File: config.mk
export PLATFORM = ihp-sg13g2
export DESIGN_NAME = fetch_stage
export DESIGN_NICKNAME = d
export VERILOG_FILES = /design/src/rtl/fetch_stage_pkg.sv /design/src/rtl/if_id_reg.sv /design/src/rtl/fetch_stage.sv
export SDC_FILE = /design/constraint.sdc
export NUM_CORES = 1
export LEC_CHECK = 0
export BUFFER_PORTS_ARGS = -buffer_cell sg13g2_buf_4
export CAP_MARGIN = 5
export CORE_ASPECT_RATIO = 0.6
export CORE_MARGIN = 17
export CORE_UTILIZATION = 45
export CTS_BUF_LIST = sg13g2_buf_2 sg13g2_buf_4 sg13g2_buf_8
export DETAILED_ROUTE_END_ITERATION = 10
export PLACE_DENSITY = 0.77
export SYNTH_ARGS = -nofsm -noshare
export SYNTH_HDL_FRONTEND = slang
export SYNTH_SLANG_ARGS = --single-unit
File: constraint.sdc
create_clock -name clk -period 2.9 [get_ports clk]
set_clock_uncertainty 0.05 [all_clocks]
set_input_delay 0.58 -clock clk [delete_from_list [all_inputs] [get_ports clk]]
set_output_delay 0.58 -clock clk [all_outputs]
set_load 0.1 [all_outputs]
File: src/rtl/fetch_stage_pkg.sv
// ============================================================================
// Module  : fetch_stage_pkg
// Brief   : Shared defines, types and helpers for the instruction-fetch stage.
// Revision: 1.0 - initial release
// ============================================================================
`default_nettype none

`ifndef NOP_INSTR
`define NOP_INSTR 32'hE000_0000
`endif
`ifndef INSTR_W
`define INSTR_W 32
`endif
`ifndef ADDR_W
`define ADDR_W 32
`endif

package fetch_stage_pkg;

    localparam int ADDR_W  = `ADDR_W;
    localparam int INSTR_W = `INSTR_W;
    localparam logic [INSTR_W-1:0] NOP_WORD = `NOP_INSTR;

    // Source of the next program counter value
    typedef enum logic [1:0] {
        PC_HOLD   = 2'd0,
        PC_SEQ    = 2'd1,
        PC_BRANCH = 2'd2
    } pc_sel_e;

    // Saturating 32-bit increment used by the performance counters
    function automatic logic [31:0] sat_inc(input logic [31:0] v);
        return (v == 32'hFFFF_FFFF) ? v : v + 32'd1;
    endfunction

endpackage

`default_nettype wire

File: src/rtl/if_id_reg.sv
// ============================================================================
// Module  : if_id_reg
// Brief   : IF/ID pipeline register (instruction, PC+4, valid) with
//           load / flush / hold controls. Flush has priority over load.
// Revision: 1.0 - initial release
// ============================================================================
`default_nettype none

`ifndef NOP_INSTR
`define NOP_INSTR 32'hE000_0000
`endif

module if_id_reg
    import fetch_stage_pkg::*;
(
    input  logic                clk,
    input  logic                rst,
    input  logic                load_i,
    input  logic                flush_i,
    input  logic [INSTR_W-1:0]  instr_i,
    input  logic [ADDR_W-1:0]   pc_i,
    output logic [INSTR_W-1:0]  instr_o,
    output logic [ADDR_W-1:0]   pc_o,
    output logic                valid_o
);

    logic [INSTR_W-1:0] instr_q, instr_d;
    logic [ADDR_W-1:0]  pc_q, pc_d;
    logic               valid_q, valid_d;

    // Next-state: flush inserts a bubble, load captures, otherwise hold
    always_comb begin
        instr_d = instr_q;
        pc_d    = pc_q;
        valid_d = valid_q;
        if (flush_i) begin
            instr_d = `NOP_INSTR;
            pc_d    = '0;
            valid_d = 1'b0;
        end else if (load_i) begin
            instr_d = instr_i;
            pc_d    = pc_i;
            valid_d = 1'b1;
        end
    end

    // Register with synchronous active-low reset to a bubble
    always_ff @(posedge clk) begin
        if (!rst) begin
            instr_q <= `NOP_INSTR;
            pc_q    <= '0;
            valid_q <= 1'b0;
        end else begin
            instr_q <= instr_d;
            pc_q    <= pc_d;
            valid_q <= valid_d;
        end
    end

    assign instr_o = instr_q;
    assign pc_o    = pc_q;
    assign valid_o = valid_q;

endmodule

`default_nettype wire

File: src/rtl/fetch_stage.sv
// ============================================================================
// Module  : fetch_stage
// Brief   : Instruction-fetch stage: PC register, next-PC mux, sticky fetch
//           fault flag, IF/ID register and optional perf counters.
//           Optional feature macro: FETCH_PERF_CNT_EN (perf counters).
// Revision: 1.0 - initial release
// ============================================================================
`default_nettype none

module fetch_stage
    import fetch_stage_pkg::*;
#(
    parameter logic [31:0] RESET_PC   = 32'h0000_0000,
    parameter int          IMEM_BYTES = 256
)(
    input  logic        clk,
    input  logic        rst,
    input  logic        freeze,
    input  logic        branch_taken,
    input  logic [31:0] branch_addr,
    input  logic [31:0] imem_instr,
    output logic [31:0] imem_addr,
    output logic [31:0] if_id_pc,
    output logic [31:0] if_id_instr,
    output logic        if_id_valid,
    output logic        fetch_fault,
    output logic [31:0] perf_fetch_cnt,
    output logic [31:0] perf_stall_cnt,
    output logic [31:0] perf_flush_cnt
);

    // Highest byte address from which a full word can still be fetched
    localparam logic [31:0] LAST_PC = 32'(IMEM_BYTES - 4);

    logic [31:0] pc_q, pc_d;
    logic [31:0] pc_plus4;
    logic        fault_q, fault_d;
    pc_sel_e     pc_sel;

    assign pc_plus4  = pc_q + 32'd4;
    assign imem_addr = pc_q;

    // Select next-PC source: branch overrides freeze, else sequential
    always_comb begin
        if (branch_taken)  pc_sel = PC_BRANCH;
        else if (freeze)   pc_sel = PC_HOLD;
        else               pc_sel = PC_SEQ;
    end

    // Next-PC mux and sticky fault accumulation
    always_comb begin
        pc_d    = pc_q;
        fault_d = fault_q;
        case (pc_sel)
            PC_BRANCH: begin
                pc_d = {branch_addr[31:2], 2'b00};
                if (branch_addr[1:0] != 2'b00) fault_d = 1'b1;
            end
            PC_SEQ: begin
                pc_d = pc_plus4;
                if (pc_q > LAST_PC) fault_d = 1'b1;
            end
            default: pc_d = pc_q;
        endcase
    end

    // PC and fault flag registers
    always_ff @(posedge clk) begin
        if (!rst) begin
            pc_q    <= RESET_PC;
            fault_q <= 1'b0;
        end else begin
            pc_q    <= pc_d;
            fault_q <= fault_d;
        end
    end

    assign fetch_fault = fault_q;

    if_id_reg u_if_id_reg (
        .clk     (clk),
        .rst     (rst),
        .load_i  (pc_sel == PC_SEQ),
        .flush_i (pc_sel == PC_BRANCH),
        .instr_i (imem_instr),
        .pc_i    (pc_plus4),
        .instr_o (if_id_instr),
        .pc_o    (if_id_pc),
        .valid_o (if_id_valid)
    );

`ifdef FETCH_PERF_CNT_EN
    logic [31:0] fetch_cnt_q, stall_cnt_q, flush_cnt_q;

    // Saturating event counters: fetch, stall, flush
    always_ff @(posedge clk) begin
        if (!rst) begin
            fetch_cnt_q <= '0;
            stall_cnt_q <= '0;
            flush_cnt_q <= '0;
        end else begin
            if (pc_sel == PC_SEQ)    fetch_cnt_q <= sat_inc(fetch_cnt_q);
            if (pc_sel == PC_HOLD)   stall_cnt_q <= sat_inc(stall_cnt_q);
            if (pc_sel == PC_BRANCH) flush_cnt_q <= sat_inc(flush_cnt_q);
        end
    end

    assign perf_fetch_cnt = fetch_cnt_q;
    assign perf_stall_cnt = stall_cnt_q;
    assign perf_flush_cnt = flush_cnt_q;
`else
    assign perf_fetch_cnt = 32'h0;
    assign perf_stall_cnt = 32'h0;
    assign perf_flush_cnt = 32'h0;
`endif

endmodule

`default_nettype wire

==> results of run 1 <==
==> area by class of cell <==
class	instances	area share (%)
inverters	8	0.333
clock inverters	2	0.0832
flip-flops and latches	94	35.2
clock buffers	17	3.07
tie cells	194	10.8
repair buffers	215	20.9
multi-input cells	392	29.7
==> cells by family after synthesis <==
kind of cell | after synthesis | share of synthesized area (%)
AO/OA/AOI/OAI | 136 | 12.6
XOR/XNOR | 52 | 7.66
buffers and inverters | 164 | 13.7
flip-flops | 94 | 46.8
multiplexers | 2 | 0.368
other | 2 | 0.147
AND/OR/NAND/NOR | 202 | 18.8
==> metrics by stage <==
stage	util (%)	total power, mW
2_1_floorplan	-	2.45
3_3_place_gp	60.6	2.57
3_5_place_dp	60.6	2.58
4_1_cts	62.6	3.33
5_1_grt	62.6	3.42
6_report	62.6	3.32
==> routing by layer <==
| layer | part of all wire, % | vias up | track usage (%) |
|---|---|---|---|
| Metal1 | - | 2485 | - |
| Metal2 | 54 | 2003 | 21.4 |
| Metal3 | 46 | 28 | 15.5 |
| Metal4 | 0.69 | 0 | 0 |
| Metal5 | 0 | - | 0 |
==> final timing paths <==
check,startpoint,to,slack [ns],cells past startpoint
setup reg to reg,imem_addr[6]$_SDFFE_PN0P_,imem_addr[23]$_SDFFE_PN0P_,1.10,7
setup / recovery,imem_addr[6]$_SDFFE_PN0P_,imem_addr[23]$_SDFFE_PN0P_,1.10,7
hold reg to reg,fetch_fault$_SDFFE_PN0P_,fetch_fault$_SDFFE_PN0P_,0.24,2
hold / removal,fetch_fault$_SDFFE_PN0P_,fetch_fault$_SDFFE_PN0P_,0.24,2
==> layout by cell type (no fill, tap or decap), types with 14 or more instances in the layout <==
cell and count:
nand2_1 55, xor2_1 16, nor3_1 15, tiehi 94
buf_8 17, dfrbpq_1 94, tielo 100, buf_1 53
nor4_1 14, xnor2_1 36, a21oi_1 82, nand2b_1 34
o21ai_1 53, nand3_1 19, buf_4 161, nor2_1 32
==> power by group through the flow <==
| stage | logic (mW) | clock network, mW | registers (mW) |
|---|---|---|---|
| after floorplan | 0.414 | 0 | 2.04 |
| final | 0.713 | 0.747 | 1.86 |
| after CTS | 0.705 | 0.765 | 1.86 |
| after detailed placement | 0.704 | 0 | 1.87 |
| after global routing | 0.746 | 0.811 | 1.86 |
| after global placement | 0.700 | 0 | 1.87 |
==> synthesized netlist by cell type <==
cell type,instances,area [um2]
o21ai_1,53,481
nand4_1,7,76.2
nor4_1,14,152
a21o_1,1,12.7
buf_8,6,142
nor3_1,15,136
and4_1,1,14.5
nor2_1,32,232
a21oi_1,82,744
dfrbpq_1,94,4600
nor3_2,5,81.6
buf_2,5,45.4
tielo,1,7.26
nand2_1,55,399
or4_1,2,29.0
and2_1,3,27.2
inv_1,8,43.5
nand3b_1,1,12.7
tiehi,1,7.26
nor4_2,6,131
xnor2_1,36,523
or2_1,2,18.1
mux2_1,2,36.3
or3_1,2,25.4
xor2_1,16,232
buf_4,9,131
nor2b_1,4,36.3
nand3_1,19,172
buf_1,136,987
nand2b_1,34,308
==> worst register-to-register path, stage by stage (launching register included) <==
cell and delay (ns):
dfrbpq_1 0.26, nand2_1 0.23, or4_1 0.32, buf_1 0.19, buf_1 0.20, nor4_1 0.21
xnor2_1 0.14, a21oi_1 0.08
==> flip-flops by register name, indices dropped and copies added, names as in the netlist <==
register / cells
imem_addr: 30
u_if_id_reg.instr_o: 32
u_if_id_reg.pc_o: 30
fetch_fault: 1
u_if_id_reg.valid_o: 1
==> metrics, run 1 <==
Tapcell Cnt=0; Crit Path Category=flop to flop; Pwr Density=~250 nW/um2; CP required=a little under 3 ns; CP max stage delay=around 0.32 ns; post-DR vias/cell=4.90; finished layout cell area=13100 um2; io pins=262; initial antenna violation count=0; cts repair resizes=0; crit share post-route=62.1%; Max Slew Vio Count=0; max-fanout violation count=1; Pre-antenna DRT Iters=4; Most common cell on crit path=buf_1; Die ar.=33400 um2; FF+latch area=~4600 um2; routability cong.=0.528; Clock Power Share=about 23%; filler instances=1117; Pleak=565 nW; area grow syn2layout=32.8%; TritonCTS Buffers=17; CTS tree=built; drt first-iter violations=174; status=complete, but fails checks; initial core utilization=between 40% and 50%; setup TNS=0 ns; HPWL Detailed=19.7 mm; Worst path slowest cell=or4_1; cts-stage hold buffer count=0; Net Sw Power=925 uW; CP max FO=8; CP Launch Type=flop; die width=225 um; Avg Cell Area, Syn=around 15 um2; Root Driver=buf_8; Largest delay share family, worst path=simple AND/OR/NAND/NOR gates; PortBufs=161; Synth Register Bits=94; mapped cell area=around 9800 um2; Buf+Inv Stages, Crit Path=2; Metal4 Wirelength=between 150 and 200 um; Die Ht=~150 um; CTS Sinks=94; clock latency on the worst-skew pair=0.23 ns; worst hold slack=0.240 ns; Synth warnings=1; Slew headroom=between 80% and 90%; # setup viols final=0; placed instance area=12700 um2; first-pass GRT wire length=approximately 34 mm; DR WL Metal3=10.6 mm; clock slew at reported path FFs=~0.030 ns; unrepaired setup endpoints after global routing=no; largest net degree at the start of global routing=17; maximum VDD drop=3.52 mV; final hold vios=0; htree depth=4; antenna cells=0; postcts setup bufs=0; Final Critical Period=1.80 ns; Setup WS post-layout=1.10 ns; Final Routed Wirelength=23.2 mm; Via Count=4516; cells after synthesis=652; GRT Overall Usage=9.05%; share of cells above drive strength 1=between 20% and 30%; crit path cell chain=nand2_1 -> or4_1 -> buf_1 -> buf_1 -> nor4_1 -> xnor2_1 -> a21oi_1; gr ovfl total=0; Max-Cap Viols=0; placed cell count=903; Nets=990; Clock Path Buffers=2; Metal2 WL=~12 mm; Final Non-Filler Cells=922; row cnt=29; Cell Int Power=2.39 mW; class of the worst hold path=flop to flop; CP endpoint kind=flop; worst slew pin tran=0.400 ns; wire per inst=25.1 um; CORE AREA=20900 um2; fmax=0.555 GHz; Sw Ratio=27.9%; combinational share of power=21.5%; DRT antenna net count=0; Netlist cell types=30; Reg power frac=between 50 and 60%; Setup WS pre-CTS=1.05 ns; crit path DAT=1.86 ns; vias in the first global route=4908; failing checks=max-fanout violations; Seq/Total Area, Yosys=46.8%; DRC=0; multi-input combinational cell area=a little under 4000 um2
(Power assumes the default switching activity.)
==> inputs of run 2 (changes only) <==
Settings changed: PLACE_DENSITY 0.77 to 0.8.
Clock period 2.9 ns to 1.55 ns, I/O delays scaled along.
==> metrics, run 2 (synthesis results as in run 1) <==
GRT Overall Usage=9.66%; wire per inst=~26 um; failing checks=max-fanout violations; Worst path slowest cell=or4_1; Crit Path Category=flop to flop; max reg flops=32; CTS tree=built; Pwr Density=477 nW/um2; Via Count=around 4.8k; Worst R2R Setup Slack=0.08 ns; max-fanout violation count=1; Final Critical Period=about 1.5 ns; Max Slew Vio Count=0; antenna cells=0; Root Driver=buf_8; largest net degree at the start of global routing=17; clock slew at reported path FFs=0.03 ns; io pins=262; routability cong.=0.531; DRT antenna net count=0; Power, Total=6.44 mW; clock latency on the worst-skew pair=between 0.2 and 0.25 ns; crit path DAT=1.53 ns; initial core utilization=47.1%; Cell Int Power=between 4 and 5 mW; Final Non-Filler Cells=963; Max-Cap Viols=0; # setup viols final=0; DRC=0; placed cell count=slightly above 900; PortBufs=between 150 and 200; drt first-iter violations=259; RR Endpoint=imem_addr[27]$_SDFFE_PN0P_; Nets=between 1k and 1.5k; FF-to-FF path depth=7; CP required=around 1.6 ns; Clock Path Buffers=2; crit share post-route=94.8%; post-DR vias/cell=4.93; worst slew pin tran=approximately 0.35 ns; Hold EP=u_if_id_reg.instr_o[26]$_SDFFE_PP0P_; crit path cell chain=nand4_1 -> buf_1 -> buf_2 -> or4_1 -> nor4_1 -> xnor2_1 -> a21oi_1; Pre-antenna DRT Iters=4; status=complete, but fails checks; CP endpoint kind=flop; CP max FO=8; htree depth=4; CP max stage delay=0.28 ns; most frequent cells in the layout=buf_4 (165), tielo (100), tiehi (94), a21oi_1 (82), dfrbpq_1 (72); area grow syn2layout=37.0%; share of cells above drive strength 1=24.6%; row cnt=29; filler instances=1117; Final Routed Wirelength=24.8 mm; first-pass GRT wire length=between 30 and 40 mm; commonest non-fill, non-tap cell in the layout=buf_4; Tapcell Cnt=0; CTS Sinks=94; initial antenna violation count=0; hold path depth=3; fmax=0.681 GHz; vias in the first global route=5167; Critical R2R Launch=imem_addr[4]$_SDFFE_PN0P_; Slew headroom=86.2%; die width=~220 um; Sw Ratio=between 20% and 30%; Clock Power Share=24.8%; maximum VDD drop=6.37 mV; CORE AREA=20900 um2; class of the worst hold path=input pin to flop; Pleak=539 nW; Hold Path Origin=imem_instr[26]; combinational share of power=21.4%; HPWL Detailed=20.9 mm; final hold vios=0; gr ovfl total=0; TritonCTS Buffers=17; Reg power frac=53.8%; unrepaired setup endpoints after global routing=no; setup TNS=0 ns; Die Ht=~150 um; Die ar.=around 33000 um2; Net Sw Power=1.78 mW; CP Launch Type=flop; cts-stage hold buffer count=0
run 2: cell types whose count changed in the layout (fill, tap and decap cells not counted):
cell,before,now
dfrbpq_1,94,72
dfrbpq_2,0,22
buf_2,1,21
buf_1,53,70
buf_4,161,165
nor4_1,14,13
nor4_2,6,7
run 2: how the worst max path moves through the flow:
| stage | from | to | slack, ns | cells after the start |
|---|---|---|---|---|
| floorplan | imem_addr[24]$_SDFFE_PN0P_ | u_if_id_reg.pc_o[31]$_SDFFE_PP0P_ | 0.004 | 6 |
| global placement | freeze | u_if_id_reg.instr_o[20]$_SDFFE_PP0P_ | 0.11 | 7 |
| detailed placement | freeze | u_if_id_reg.instr_o[24]$_SDFFE_PP0P_ | 0.07 | 7 |
| CTS | imem_addr[4]$_SDFFE_PN0P_ | u_if_id_reg.pc_o[27]$_SDFFE_PP0P_ | 0.08 | 6 |
| global route | imem_addr[4]$_SDFFE_PN0P_ | imem_addr[28]$_SDFFE_PN0P_ | 0.000005 | 8 |
| finish | imem_addr[4]$_SDFFE_PN0P_ | imem_addr[27]$_SDFFE_PN0P_ | 0.08 | 7 |
run 2: worst max-delay path, delay by kind of cell, from the launching register on:
family | cells | cell delay (ns)
compound gates | 1 | 0.08
simple gates | 3 | 0.62
buf+inv | 2 | 0.25
xor+xnor | 1 | 0.13
flops | 1 | 0.22
run 2: area by class of cell:
| type | instances | area (um2) | share of cell area [%] |
|---|---|---|---|
| Timing Repair Buffer | 243 | 2980 | 22.1 |
| Multi-Input combinational cell | 392 | 3890 | 28.8 |
| Tie cell | 194 | 1410 | 10.4 |
| Inverter | 8 | 43.5 | 0.323 |
| Clock buffer | 30 | 519 | 3.85 |
| Clock inverter | 2 | 10.9 | 0.0807 |
| Sequential cell | 94 | 4640 | 34.4 |
run 2: routing by layer:
metal	wire length [um]	track usage, %	up-vias
Metal5	0	0	-
Metal4	490	0.0946	0
Metal3	11000	16.0	62
Metal2	13300	23.5	2126
Metal1	-	-	2564
run 2: per-stage QoR:
| step | util (%) | hold WS, ns | setup WS (ns) | cell area [um2] |
|---|---|---|---|---|
| detailed placement | 61.9 | 0.233 | 0.0748 | 12900 |
| floorplan | - | 0.369 | 0.00393 | 11300 |
| global placement | 61.9 | 0.228 | 0.108 | 12900 |
| global route | 64.6 | 0.179 | 0.00000500 | 13500 |
| CTS | 64.4 | 0.186 | 0.0759 | 13500 |
| finish | 64.6 | 0.206 | 0.0811 | 13500 |
run 2: power groups by stage:
stage / registers, mW / logic, mW / clock network, mW
CTS: 3.47 / 1.36 / 1.65
floorplan: 3.83 / 0.773 / 0
detailed placement: 3.50 / 1.36 / 0
finish: 3.47 / 1.38 / 1.60
global route: 3.47 / 1.44 / 1.74
global placement: 3.50 / 1.35 / 0
run 2: timing repair:
item,4_1_cts,5_1_grt
gates resized for setup,0,2
setup buffers,0,2
endpoints found under the setup margin,0,5
==> inputs of run 3 (changes only) <==
Settings changed: CORE_UTILIZATION 45 to 46, PLACE_DENSITY 0.8 to 0.81, SETUP_SLACK_MARGIN from default to 0.1, TNS_END_PERCENT from default to 20.
==> metrics, run 3 (synthesis results as in run 1) <==
antenna cells=0; Slew headroom=90.3%; Pwr Density=474 nW/um2; commonest non-fill, non-tap cell in the layout=buf_4; htree depth=4; area grow syn2layout=38.0%; Hold Path Origin=imem_instr[2]; Worst R2R Setup Slack=0.14 ns; clock slew at reported path FFs=0.03 ns; TritonCTS Buffers=17; Crit Path Category=flop to flop; CP max FO=8; Max Slew Vio Count=0; CTS Sinks=94; crit share post-route=about nine tenths; CORE AREA=20600 um2; Die Ht=147 um; post-DR vias/cell=4.76; Pre-antenna DRT Iters=6; setup TNS=0 ns; Die ar.=~33000 um2; status=complete, but fails checks; row cnt=29; Final Routed Wirelength=between 20 and 25 mm; unrepaired setup endpoints after global routing=yes; Via Count=about 4.6k; clock latency on the worst-skew pair=0.23 ns; hold path depth=3; vias in the first global route=4926; DRT antenna net count=0; io pins=about 260; first-pass GRT wire length=~35 mm; CP endpoint kind=flop; Nets=1022; final hold vios=0; filler instances=1083; crit path cell chain=nand4_1 -> buf_1 -> buf_4 -> or4_1 -> nor4_1 -> xnor2_1 -> a21oi_1; drt first-iter violations=226; wire per inst=24.9 um; max reg flops=32; largest net degree at the start of global routing=17; routability cong.=0.526; HPWL Detailed=about 20 mm; Critical R2R Launch=imem_addr[11]$_SDFFE_PN0P_; die width=around 220 um; class of the worst hold path=input pin to flop; cts-stage hold buffer count=0; Pleak=522 nW; share of cells above drive strength 1=25.4%; DRC=0; Tapcell Cnt=0; Clock Path Buffers=2; worst slew pin tran=0.243 ns; initial core utilization=~48%; Root Driver=buf_8; Metal4 Wirelength=392 um; DR WL Metal3=roughly 10 mm; crit path DAT=1.46 ns; Final Critical Period=between 1 and 1.5 ns; FF-to-FF path depth=7; CP required=1.60 ns; finished layout cell area=roughly 14000 um2; CP Launch Type=flop; RR Endpoint=imem_addr[27]$_SDFFE_PN0P_; Worst path slowest cell=or4_1; most frequent cells in the layout=buf_4 (166), tielo (100), tiehi (94), a21oi_1 (82), dfrbpq_1 (71); initial antenna violation count=0; placed instance area=around 13000 um2; # setup viols final=0; failing checks=max-fanout violations; Metal2 WL=~13 mm; Max-Cap Viols=0; gr ovfl total=0; CTS tree=built; CP max stage delay=0.23 ns; maximum VDD drop=13.4 mV; PortBufs=161; max-fanout violation count=1; fmax=0.708 GHz; GRT Overall Usage=9.45%; Hold EP=u_if_id_reg.instr_o[2]$_SDFFE_PP0P_
run 3: changes by cell type in the layout (fill, tap and decap cells not counted):
cell      before  now
nor4_2         7   10
buf_8         17   18
dfrbpq_1      72   71
buf_2         21   24
nor4_1        13   10
buf_4        165  166
buf_1         70   69
dfrbpq_2      22   23
run 3: layer usage:
| metal | part of all wire (%) | vias up | GRT usage (%) |
|---|---|---|---|
| Metal1 | - | 2562 | - |
| Metal2 | 55 | 1985 | 22.8 |
| Metal3 | 43 | 57 | 15.7 |
| Metal4 | 1.6 | 0 | 0 |
| Metal5 | 0 | - | 0 |
run 3: cell type report:
type | instances | area (um2) | area share, %
multi-input combinational | 392 | 3920 | 28.9
clock inverter | 2 | 10.9 | 0.0801
clock buffer | 30 | 519 | 3.82
sequential | 94 | 4650 | 34.2
tie | 194 | 1410 | 10.4
inverter | 8 | 43.5 | 0.321
timing repair buffer | 247 | 3030 | 22.3
run 3: worst max-delay path by stage:
stage	from	end	slack [ns]	cells past startpoint
2_1_floorplan	imem_addr[2]$_SDFFE_PN0P_	imem_addr[19]$_SDFFE_PN0P_	0.01	9
3_3_place_gp	imem_addr[4]$_SDFFE_PN0P_	imem_addr[24]$_SDFFE_PN0P_	0.07	6
3_5_place_dp	imem_addr[3]$_SDFFE_PN0P_	imem_addr[20]$_SDFFE_PN0P_	0.001	6
4_1_cts	imem_addr[12]$_SDFFE_PN0P_	imem_addr[20]$_SDFFE_PN0P_	0.1	6
5_1_grt	imem_addr[10]$_SDFFE_PN0P_	u_if_id_reg.pc_o[27]$_SDFFE_PP0P_	0.05	6
6_report	imem_addr[11]$_SDFFE_PN0P_	imem_addr[27]$_SDFFE_PN0P_	0.14	7
run 3: where the power goes:
part / switching [mW] / internal (mW) / total [mW]
registers: 0.0682 / 3.40 / 3.47
logic: 1.08 / 0.293 / 1.37
clock network: 0.640 / 0.963 / 1.60
run 3: repair_timing:
item / 4_1_cts / 5_1_grt
pin swaps: 3 / 9
setup endpoints to repair: 14 / 28
gates resized for setup: 1 / 8
setup buffers: 5 / 11
run 3: critical path: cells and delay by family, from the launching register on:
| family | cells | cell delay (ns) |
|---|---|---|
| buffers and inverters | 2 | 0.22 |
| flip-flops | 1 | 0.22 |
| AND/OR/NAND/NOR | 3 | 0.58 |
| AO/OA/AOI/OAI | 1 | 0.09 |
| XOR/XNOR | 1 | 0.13 |
run 3: stage by stage:
step                      setup slack, ns  utilization, %  hold WS [ns]  total power, mW  std cells
final                               0.137            65.9         0.206             6.44        967
after global routing               0.0489            65.9         0.181             6.65        967
after CTS                          0.0970            65.1         0.185             6.46        956
after detailed placement          0.00120            62.4         0.237             4.85        919
after global placement             0.0734            62.4         0.228             4.84        919
after floorplan                    0.0127               -         0.369             4.60        844
